[config.mk]
export PLATFORM = asap7
export DESIGN_NAME = serdes_8b_loop
export DESIGN_NICKNAME = d
export VERILOG_FILES = /design/src/rtl/serdes_8b_loop.sv
export SDC_FILE = /design/constraint.sdc
export NUM_CORES = 1
export LEC_CHECK = 0
export BUFFER_PORTS_ARGS = -buffer_cell BUFx2_ASAP7_75t_R
export CAP_MARGIN = 10
export CORE_UTILIZATION = 40
export CORNER = WC
export CTS_CLUSTER_DIAMETER = 5
export DETAILED_ROUTE_END_ITERATION = 10
export GPL_TIMING_DRIVEN = 0
export PLACE_DENSITY = 0.59
export SLEW_MARGIN = 20
export SYNTH_ARGS = -nofsm -noshare
export SYNTH_HDL_FRONTEND = slang
export SYNTH_SLANG_ARGS = --single-unit
[constraint.sdc]
# times in ps, capacitances in fF
create_clock -name clock -period 390 [get_ports clock]
set_input_delay 39 -clock clock [delete_from_list [all_inputs] [get_ports clock]]
set_output_delay 39 -clock clock [all_outputs]
set_load 2 [all_outputs]
[src/rtl/serdes_8b_loop.sv]
// serdes_8b_loop: byte serializer and matching deserializer sharing one clock.
//
// The serializer sends each byte MSB first, holding every bit for OVERSAMPLE
// clocks, and reloads data_in back-to-back while enable stays high. The
// deserializer samples its serial input once per bit at SAMPLE_PHASE and
// publishes each completed byte with a one-clock des_valid pulse. There is no
// framing recovery: des_enable must rise the clock after enable.
//
// Ports:
//   clock        system clock, rising edge
//   reset        synchronous, active-high
//   data_in      parallel byte, sampled at each byte load
//   enable       serializer enable
//   data_out     serial line, MSB first
//   ser_frame    high while data_out carries bit 7 of a byte
//   des_data_in  deserializer serial input (normally data_out)
//   des_enable   deserializer enable
//   des_data_out last fully received byte
//   des_valid    one-clock pulse when des_data_out updates
module serdes_8b_loop #(
  parameter int unsigned OVERSAMPLE   = 1,
  parameter int unsigned SAMPLE_PHASE = OVERSAMPLE / 2
) (
  input  logic       clock,
  input  logic       reset,
  input  logic [7:0] data_in,
  input  logic       enable,
  output logic       data_out,
  output logic       ser_frame,
  input  logic       des_data_in,
  input  logic       des_enable,
  output logic [7:0] des_data_out,
  output logic       des_valid
);

  localparam int unsigned PW = (OVERSAMPLE > 1) ? $clog2(OVERSAMPLE) : 1;
  localparam logic [PW-1:0] PHASE_LAST   = PW'(OVERSAMPLE - 1);
  localparam logic [PW-1:0] PHASE_SAMPLE = PW'(SAMPLE_PHASE);

  // ---------------------------------------------------------------- serializer
  typedef enum logic {S_IDLE, S_SHIFT} ser_state_t;

  ser_state_t    state, state_nx;
  logic [7:0]    ser_shreg;
  logic [2:0]    ser_bit;
  logic [PW-1:0] ser_phase;

  always_ff @(posedge clock) begin
    if (reset) state <= S_IDLE;
    else       state <= state_nx;
  end

  always_comb begin
    state_nx = state;
    case (state)
      S_IDLE:  if (enable)  state_nx = S_SHIFT;
      S_SHIFT: if (!enable) state_nx = S_IDLE;
      default: state_nx = S_IDLE;
    endcase
  end

  always_ff @(posedge clock) begin
    if (reset) begin
      ser_shreg <= '0;
      ser_bit   <= '0;
      ser_phase <= '0;
    end else if (enable) begin
      if (state == S_IDLE) begin
        ser_shreg <= data_in;
        ser_bit   <= '0;
        ser_phase <= '0;
      end else if (ser_phase == PHASE_LAST) begin
        ser_phase <= '0;
        ser_bit   <= ser_bit + 3'd1;
        // Reload on the last clock of bit 0 so the next byte follows with no gap.
        if (ser_bit == 3'd7) ser_shreg <= data_in;
        else                 ser_shreg <= {ser_shreg[6:0], 1'b0};
      end else begin
        ser_phase <= ser_phase + PW'(1);
      end
    end
  end

  always_comb begin
    data_out  = 1'b0;
    ser_frame = 1'b0;
    if (state == S_SHIFT) begin
      data_out  = ser_shreg[7];
      ser_frame = (ser_bit == 3'd0);
    end
  end

  // -------------------------------------------------------------- deserializer
  logic          des_en_q;
  logic          des_rise;
  logic [PW-1:0] des_phase, eff_phase;
  logic [2:0]    des_bit, eff_bit;
  logic [7:0]    des_shreg, des_shreg_nx;
  logic          capture, bit_end;

  // The clock in which des_enable first reads high is already phase 0 of bit 7,
  // so the counters are treated as cleared combinationally in that clock.
  always_comb begin
    des_rise     = des_enable & ~des_en_q;
    eff_phase    = des_rise ? '0 : des_phase;
    eff_bit      = des_rise ? '0 : des_bit;
    capture      = des_enable && (eff_phase == PHASE_SAMPLE);
    bit_end      = des_enable && (eff_phase == PHASE_LAST);
    des_shreg_nx = capture ? {des_shreg[6:0], des_data_in} : des_shreg;
  end

  // Capture happens at SAMPLE_PHASE; the bit counter advances and the byte is
  // published on the last phase of the bit, which keeps bytes exactly
  // 8*OVERSAMPLE clocks apart from the des_enable rise.
  always_ff @(posedge clock) begin
    if (reset) begin
      des_en_q     <= 1'b0;
      des_phase    <= '0;
      des_bit      <= '0;
      des_shreg    <= '0;
      des_data_out <= '0;
      des_valid    <= 1'b0;
    end else begin
      des_en_q  <= des_enable;
      des_valid <= 1'b0;
      if (des_enable) begin
        des_shreg <= des_shreg_nx;
        if (bit_end) begin
          des_phase <= '0;
          des_bit   <= eff_bit + 3'd1;
          if (eff_bit == 3'd7) begin
            des_data_out <= des_shreg_nx;
            des_valid    <= 1'b1;
          end
        end else begin
          des_phase <= eff_phase + PW'(1);
          des_bit   <= eff_bit;
        end
      end
    end
  end

endmodule

==> metrics, run 1 <==
number of global-route vias before repair 1598; First-pass DRT Iterations 2; syn_nets 191; Comb pwr share 0.129; total wire length 397 um; synthesized flop and latch total 34; outcome complete, no violations; Final Skew 6.639 ps; I/O pin count 24; total grt overflow 0; unrepaired setup endpoints after global routing false; Synth cell types 22; final RePlAce weighted congestion 0.4872; Total Routing Usage GR 0.05779; VDD IR-drop max 1.167 mV; XOR/XNOR Fraction of Synth Area 0; fin nets 220; Num CTS Buffers 5; Core Box Area 54.33 um2; dpl hpwl 289.6 um; startpoint class of the critical path flip-flop; Main synth FF type DFFHQNx1; Crit Path Category flip-flop to flip-flop; adder-cell area share of the yosys netlist 0; die width 9.514 um; WL per Instance 1.515 um; root buf cell BUFx2; synth top area cells DFFHQNx1 44%, AOI21x1 8.3%, AND2x2 7.0%; drt initial violations 20; Post-DRT Antenna Nets 0; routed vias 1569; leakage power figure 321.3 nW; Hold Vio Cnt, Final 0; share of cells above drive strength 1 0.4038; full die area 90.52 um2; share of the synthesized area in the top cell type 0.4390; Final period util 0.9510; FF-to-FF path depth 6; crit path capture type flip-flop; Post-Syn Area 22.58 um2; post-CTS sizing 0; Mapped Cells 178; Max-slew headroom 0.4956; area grow syn2layout 17.43%; r2r startpoint des_phase$_SDFFE_PP0P_; number of cell rows 27; largest net degree at the start of global routing 11; CTS tree built; post-synthesis async set-or-reset flop share 0; clock sinks 34; Pwr Density 5959 nW/um2; maxcap violations 0; Final Setup Violations 0; Compound-Gate Fraction of Synth Area 0.2150; cell taking the most area after synthesis DFFHQNx1; Vias/cell 5.989; clock buffer depth 2; syn avg cell area 0.1269 um2; clock share of power 0.321; Top cell by count, worst path BUFx6f; post-layout util 0.4882; DRC violations left 0; initial cell density of the core 0.4157; H-tree Lvls 2; Die Ht 9.514 um; Critical Path Slowest Stage Cell DFFHQNx1; Ant. Diodes 0; Worst Tran Pin Value 161.4 ps; later-pin clock latency in the skew report 76 ps; main combinational cell family by area after synthesis simple AND/OR/NAND/NOR gates; critical path's largest stage delay 114 ps; Worst Hold Endpoint des_en_q$_SDFF_PP0_; Pins Over Slew Limit 0; IO Port Bufs 21; worst hold stages 2; critical path required time 471 ps; worst-path cell chain INVx1 -> OR5x1 -> BUFx6f -> OA21x2 -> OA211x2 -> BUFx6f; first-pass GRT wire length 662 um; sequential-to-total area share from yosys stat 0.4390; Internal 118.8 uW; CTS Hold Bufs 1; Fmax 2.696 GHz; sw frac 0.2463; Tmin final 370.9 ps; count leader, synth DFFHQNx1; Switch Pwr 38.92 uW; Worst Min Path Start des_enable; setup TNS 0 ps; Synth warnings 1; worst flop-to-flop path endpoint des_bit[2]$_SDFFE_PP0P_; Worst Path Arrival 452 ps; maximum net fanout on the critical path 10; Hold WC Path Type input pin to flip-flop; CTS clk-pin slew, worst paths 49 ps; Commonest cells post-synth 34 x DFFHQNx1, 20 x INVx1, 18 x AND2x2, 16 x AOI21x1; Setup Buffers After CTS 0; sequential fraction of design power 0.550; FF-to-FF setup slack 19 ps; simple-gate share of the synthesized area 0.2395
critical path, delay by kind of cell, from the launching register on:
kind                   cells  cell delay [ps]
buffers and inverters      3               98
and+or+nand+nor            1               78
AOI/OAI and AO/OA          2               87
DFF                        1              114
power by group through the flow:
stage | clock (mW) | combinational [mW] | sequential [mW]
global route | 0.0539 | 0.0214 | 0.0871
floorplan | 0 | 0.0166 | 0.0900
detailed placement | 0 | 0.0202 | 0.0903
CTS | 0.0516 | 0.0205 | 0.0869
finish | 0.0507 | 0.0204 | 0.0869
global placement | 0 | 0.0199 | 0.0902
final cells by class:
class | count | area (um2)
fill | 278 | 27.80
multi-input combinational | 105 | 10.26
sequential | 34 | 9.914
timing repair buffer | 22 | 1.604
tap | 54 | 1.575
buffer | 17 | 1.414
inverter | 22 | 0.9914
clock buffer | 8 | 0.7582
registers in the layout, indices dropped and copies added, names as in the netlist:
register / flops
des_data_out: 8
des_shreg: 8
ser_shreg: 8
des_bit: 3
ser_bit: 3
des_en_q: 1
des_phase: 1
des_valid: 1
state: 1
layer usage:
layer  up-vias  track usage  wire length [um]
M4          19      0.02389                28
M7           -            0                 0
M1         640            -                 -
M2         836       0.1141               150
M3          74       0.1213               202
M6           0            0                 0
M5           0      0.02159                15
logic make-up (layout without fill, tap and decap cells):
| family | count (synthesis) | count (layout) |
|---|---|---|
| AO/OA/AOI/OAI | 45 | 45 |
| buffers and inverters | 39 | 69 |
| flip-flops | 34 | 34 |
| AND/OR/NAND/NOR | 60 | 60 |
through the flow:
step	worst slack (ps)	hold slack (ps)	instance area [um2]	power, mW	cells
2_1_floorplan	41.74	49.16	22.58	0.1066	178
3_3_place_gp	28.70	81.70	25.69	0.1101	253
3_5_place_dp	22.47	81.87	25.69	0.1105	253
4_1_cts	20.85	2.680	26.52	0.1590	262
5_1_grt	10.67	0.2617	26.52	0.1625	262
6_report	19.11	6.307	26.52	0.1580	262
placed cells by master, fill, tap and decap left out:
cell type  netlist  final
AOI21x1         16     16
DFFHQNx1        34     34
BUFx3            2      2
NOR2x2           1      1
OR5x1            1      1
AND4x1           4      4
NAND2x1          8      8
AO21x1          13     13
OR4x1            1      1
OA21x2           5      5
BUFx4f           0      1
AND2x2          18     18
OR2x2            2      2
OR3x1           10     10
NOR2x1           5      5
OA211x2          9      9
BUFx10           0      1
BUFx6f           2      2
OAI21x1          1      1
AOI211x1         1      1
INVx2            2      2
BUFx2           13     41
AND3x1          10     10
INVx1           20     20
how the worst max path moves through the flow:
| stage | start | end | slack (ps) | cells past startpoint |
|---|---|---|---|---|
| finish | des_phase$_SDFFE_PP0P_ | des_bit[2]$_SDFFE_PP0P_ | 19 | 6 |
| global route | des_phase$_SDFFE_PP0P_ | des_bit[2]$_SDFFE_PP0P_ | 11 | 6 |
| CTS | des_phase$_SDFFE_PP0P_ | des_bit[2]$_SDFFE_PP0P_ | 21 | 6 |
| detailed placement | des_phase$_SDFFE_PP0P_ | des_bit[2]$_SDFFE_PP0P_ | 22 | 6 |
| global placement | des_phase$_SDFFE_PP0P_ | des_bit[2]$_SDFFE_PP0P_ | 29 | 6 |
| floorplan | des_bit[1]$_SDFFE_PP0P_ | des_bit[2]$_SDFFE_PP0P_ | 42 | 6 |
No activity file was read; power rests on OpenSTA's default activity.
==> run 2: changes to the inputs <==
--- a/config.mk
+++ b/config.mk
@@ -11,8 +11,9 @@
 export CORNER = WC
 export CTS_CLUSTER_DIAMETER = 5
 export DETAILED_ROUTE_END_ITERATION = 10
+export GPL_ROUTABILITY_DRIVEN = 1
 export GPL_TIMING_DRIVEN = 0
-export PLACE_DENSITY = 0.59
+export PLACE_DENSITY = 0.72
 export SLEW_MARGIN = 20
 export SYNTH_ARGS = -nofsm -noshare
 export SYNTH_HDL_FRONTEND = slang
==> metrics, run 2 (synthesis gave the netlist of run 1 again) <==
outcome complete, no violations; H-tree Lvls 2 (unchanged); Total Routing Usage GR 0.04986 (-0.007929); Final Setup Violations 0 (unchanged); Die Ht 9.514 um (unchanged); CTS tree built; later-pin clock latency in the skew report 76 ps (about the same); Final Skew 8.017 ps (+1.378 ps); Fmax 2.730 GHz (+1.2%); final worst slack 23.66 ps (+4.555 ps); multi-input combinational cell area 10.26 um2 (unchanged); VDD IR-drop max 1.950 mV (+67%); Core Box Area 54.33 um2 (unchanged); First-pass DRT Iterations 2 (unchanged); Vias/cell 5.557 (-7.2%); I/O pin count 24 (unchanged); first-pass GRT wire length 578 um (-13%); post-CTS sizing 0 (unchanged); unrepaired setup endpoints after global routing false; Worst Min Path Start des_enable; number of fill cells 313 (+13%); setup TNS 0 ps (unchanged); final RePlAce weighted congestion 0.4929 (+1.2%); root buf cell BUFx2; number of global-route vias before repair 1448 (-9.4%); drt initial violations 13 (-35%); Num CTS Buffers 5 (unchanged); full die area 90.52 um2 (unchanged); routed vias 1456 (-7.2%); WL per Instance 1.263 um (-17%); Worst Tran Pin Value 160.0 ps (-1.372 ps); area grow syn2layout 17.82%; Ant. Diodes 0 (unchanged); leakage power figure 323.8 nW (+0.77%); Pwr Density 6096 nW/um2 (+2.3%); share of cells above drive strength 1 0.4038 (unchanged); Top Registers des_data_out x8, des_shreg x8, ser_shreg x8; commonest non-fill, non-tap cell in the layout BUFx2; Hold Vio Cnt, Final 0 (unchanged); Hold WC Path Type input pin to flip-flop; DRC violations left 0 (unchanged); Final period util 0.9393 (-0.01168); crit path capture type flip-flop; Tmin final 366.3 ps (-4.555 ps); commonest cells after routing, fill and taps aside 40 x BUFx2, 34 x DFFHQNx1, 20 x INVx1; Worst Path Arrival 441 ps (-12 ps); die width 9.514 um (unchanged); Sequential Area 9.914 um2 (unchanged); WL M2 134 um (-11%); total wire length 331 um (-17%); DP Worst Slack 31.12 ps (+8.649 ps); Crit. Startpoint ser_bit[0]$_SDFFE_PP0P_; M4 wire length 30 um (+7.1%); maxcap violations 0 (unchanged); critical path required time 464 ps (-7 ps); maximum net fanout on the critical path 7 (-3); number of cell rows 27 (unchanged); total grt overflow 0 (unchanged); largest net degree at the start of global routing 12 (+1); WL M3 156 um (-23%); dpl hpwl 249.4 um (-14%); IO Port Bufs 21 (unchanged); Max-slew headroom 0.4999 (+0.004289); r2r startpoint ser_bit[0]$_SDFFE_PP0P_; clock buffer depth 2 (unchanged); Post-DRT Antenna Nets 0 (unchanged); Setup Buffers After CTS 0 (unchanged); initial cell density of the core 0.4157 (unchanged); fin nets 220 (unchanged); CTS clk-pin slew, worst paths 52 ps (+3 ps); startpoint class of the critical path flip-flop; Pins Over Slew Limit 0 (unchanged); clock sinks 34 (unchanged); Crit Path Category flip-flop to flip-flop
-- run 2: cell types whose count changed in the layout (fill, tap and decap cells not counted), sizes merged --
cell,previous run,this run
INV,22,23
BUF,47,46
-- run 2: final timing paths --
kind,to,slack (ps),depth (start not counted)
setup reg to reg,ser_shreg[7]$_SDFFE_PP0P_,24,5
hold / removal,des_en_q$_SDFF_PP0_,2,2
setup / recovery,ser_shreg[7]$_SDFFE_PP0P_,24,5
hold reg to reg,des_bit[0]$_SDFFE_PP0P_,96,1
-- run 2: final cells by class --
type | instances | area share
buffer | 17 | 0.05315
clock buffer | 7 | 0.02904
inverter | 22 | 0.03726
timing repair buffer | 22 | 0.06027
tap | 54 | 0.05918
clock inverter | 1 | 0.002740
multi-input combinational | 105 | 0.3858
sequential | 34 | 0.3726
-- run 2: stage by stage --
step | cell area [um2] | hold WS, ps | util | power, mW | instances
detailed placement | 25.69 | 82.89 | 0.4729 | 0.1103 | 253
global route | 26.61 | 0.07060 | 0.4898 | 0.1665 | 262
CTS | 26.61 | 2.406 | 0.4898 | 0.1627 | 262
finish | 26.61 | 2.139 | 0.4898 | 0.1622 | 262
floorplan | 22.58 | 49.16 | - | 0.1066 | 178
global placement | 25.69 | 83.56 | 0.4729 | 0.1101 | 253
-- run 2: critical path, stage by stage, from the launching register on --
cell,delay [ps]
DFFHQNx1,119
OR3x1,64
AND2x2,46
OR3x1,48
OA211x2,56
BUFx2,30
-- run 2: timing repair --
action / 4_1_cts / 5_1_grt
hold buffers: 1 / 0
endpoints found under the hold margin: 1 / 0
endpoints found under the setup margin: 0 / 0
-- run 2: layer usage --
| metal | global-route usage | part of all wire |
|---|---|---|
| M7 | 0 | 0 |
| M6 | 0 | 0 |
| M5 | 0.01631 | 0.030 |
| M4 | 0.02572 | 0.091 |
| M3 | 0.09862 | 0.47 |
| M2 | 0.1029 | 0.40 |
-- run 2: report_power, final --
part           switching (mW)  total (mW)  internal (mW)
logic                 0.00932      0.0200         0.0104
clock network          0.0274      0.0554         0.0279
registers             0.00261      0.0869         0.0842
==> run 3: changes to the inputs <==
--- a/config.mk
+++ b/config.mk
@@ -7,13 +7,15 @@
 export LEC_CHECK = 0
 export BUFFER_PORTS_ARGS = -buffer_cell BUFx2_ASAP7_75t_R
 export CAP_MARGIN = 10
+export CELL_PAD_IN_SITES_DETAIL_PLACEMENT = 0
+export CELL_PAD_IN_SITES_GLOBAL_PLACEMENT = 1
 export CORE_UTILIZATION = 40
 export CORNER = WC
 export CTS_CLUSTER_DIAMETER = 5
 export DETAILED_ROUTE_END_ITERATION = 10
 export GPL_ROUTABILITY_DRIVEN = 1
 export GPL_TIMING_DRIVEN = 0
-export PLACE_DENSITY = 0.72
+export PLACE_DENSITY = 0.84
 export SLEW_MARGIN = 20
 export SYNTH_ARGS = -nofsm -noshare
 export SYNTH_HDL_FRONTEND = slang
==> metrics, run 3 (synthesis gave the netlist of run 1 again) <==
CTS clk-pin slew, worst paths 51 ps (about the same); drt initial violations 16 (+3); first-pass GRT wire length 596 um (+3.1%); First-pass DRT Iterations 3 (+1); die width 9.514 um (unchanged); largest net degree at the start of global routing 11 (-1); share of cells above drive strength 1 0.4038 (unchanged); DP Worst Slack 29.07 ps (-2.047 ps); post-layout util 0.4882 (-0.001610); Post-DRT Antenna Nets 0 (unchanged); Worst Path Arrival 447 ps (+6 ps); maxcap violations 0 (unchanged); Worst Min Path Start des_enable; later-pin clock latency in the skew report 77 ps (about the same); Hold WS 2.695 ps (+0.5553 ps); placed cells 253 (unchanged); clock buffer depth 2 (unchanged); dpl hpwl 248.1 um (-0.52%); clock sinks 34 (unchanged); Setup Buffers After CTS 0 (unchanged); crit path capture type flip-flop; total grt overflow 0 (unchanged); full die area 90.52 um2 (unchanged); DRC violations left 0 (unchanged); Top Registers des_data_out x8, des_shreg x8, ser_shreg x8; WL M2 147 um (+9.7%); I/O pin count 24 (unchanged); final RePlAce weighted congestion 0.4986 (+1.2%); Comb pwr share 0.127 (+0.004); Vias/cell 5.737 (+3.2%); initial cell density of the core 0.4157 (unchanged); sequential fraction of design power 0.550 (+0.014); number of global-route vias before repair 1427 (-1.5%); fin nets 220 (unchanged); total wire length 347 um (+4.8%); critical path required time 466 ps (+2 ps); Worst Tran Pin Value 162.4 ps (+2.383 ps); root buf cell BUFx2; startpoint class of the critical path flip-flop; DP Area 25.69 um2 (unchanged); WL per Instance 1.324 um (+4.8%); Ant. Diodes 0 (unchanged); Max-slew headroom 0.4924 (-0.007446); Hold Vio Cnt, Final 0 (unchanged); Die Ht 9.514 um (unchanged); Internal 118.8 uW (-3.0%); post-CTS sizing 0 (unchanged); Final Setup Violations 0 (unchanged); Num CTS Buffers 5 (unchanged); Hold WC Path Type input pin to flip-flop; r2r startpoint des_phase$_SDFFE_PP0P_; Crit Path Category flip-flop to flip-flop; area grow syn2layout 17.43%; WL M3 159 um (+1.9%); Pwr Density 5954 nW/um2 (-2.3%); Pins Over Slew Limit 0 (unchanged); fin cells 262 (unchanged); Design Area, Final 26.52 um2 (-0.33%); outcome complete, no violations; unrepaired setup endpoints after global routing false; Final period util 0.9495 (+0.01019); CTS tree built; Fmax 2.700 GHz (-1.1%); Switch Pwr 38.78 uW (-1.5%); clock share of power 0.323 (-0.018); setup TNS 0 ps (unchanged); number of cell rows 27 (unchanged); maximum net fanout on the critical path 10 (+3); IO Port Bufs 21 (unchanged); sw frac 0.2456 (+0.002963); VDD IR-drop max 1.273 mV (-35%); Pwr Total 157.9 uW (-2.7%); routed vias 1503 (+3.2%); Crit. Startpoint des_phase$_SDFFE_PP0P_; commonest non-fill, non-tap cell in the layout BUFx2; M4 wire length 31 um (+3.3%); Final Skew 7.703 ps (-0.3144 ps); Total Routing Usage GR 0.05133 (+0.001467); Tmin final 370.3 ps (+3.973 ps); commonest cells after routing, fill and taps aside 41 x BUFx2, 34 x DFFHQNx1, 20 x INVx1; Core Box Area 54.33 um2 (unchanged); CTS Hold Bufs 1 (unchanged); leakage power figure 321.3 nW (-0.76%); FF-to-FF setup slack 20 ps (-4 ps); final worst slack 19.69 ps (-3.973 ps); H-tree Lvls 2 (unchanged)
[run 3: cell types whose count changed in the layout (fill, tap and decap cells not counted), sizes merged]
cell | before | now
INV | 23 | 22
BUF | 46 | 47
[run 3: critical path, cell delays in order (launching register included)]
cell and delay, ps:
DFFHQNx1 113, INVx1 28, OR5x1 77, BUFx6f 39, OA21x2 29, OA211x2 57, BUFx6f 27
[run 3: routing by layer]
| layer | vias up | global-route usage | part of all wire |
|---|---|---|---|
| M3 | 55 | 0.09826 | 0.46 |
| M1 | 640 | - | - |
| M4 | 12 | 0.02710 | 0.089 |
| M5 | 0 | 0.01583 | 0.026 |
| M2 | 796 | 0.1100 | 0.42 |
| M6 | 0 | 0 | 0 |
| M7 | - | 0 | 0 |
[run 3: final timing paths]
check	end	cells past startpoint
max	des_bit[2]$_SDFFE_PP0P_	6
max reg2reg	des_bit[2]$_SDFFE_PP0P_	6
min	des_phase$_SDFFE_PP0P_	3
min reg2reg	des_bit[0]$_SDFFE_PP0P_	1
[run 3: area by class of cell]
cell class	instances	area (um2)
fillers	303	27.80
multi-input cells	105	10.26
well taps	54	1.575
inverters	22	0.9914
repair buffers	22	1.604
flip-flops and latches	34	9.914
clock buffers	8	0.7582
plain buffers	17	1.414
[run 3: power by group through the flow]
stage / clock network [mW] / logic, mW / registers [mW]
finish: 0.0510 / 0.0200 / 0.0869
global route: 0.0539 / 0.0212 / 0.0871
CTS: 0.0514 / 0.0202 / 0.0869
detailed placement: 0 / 0.0199 / 0.0903
global placement: 0 / 0.0199 / 0.0903
floorplan: 0 / 0.0166 / 0.0900
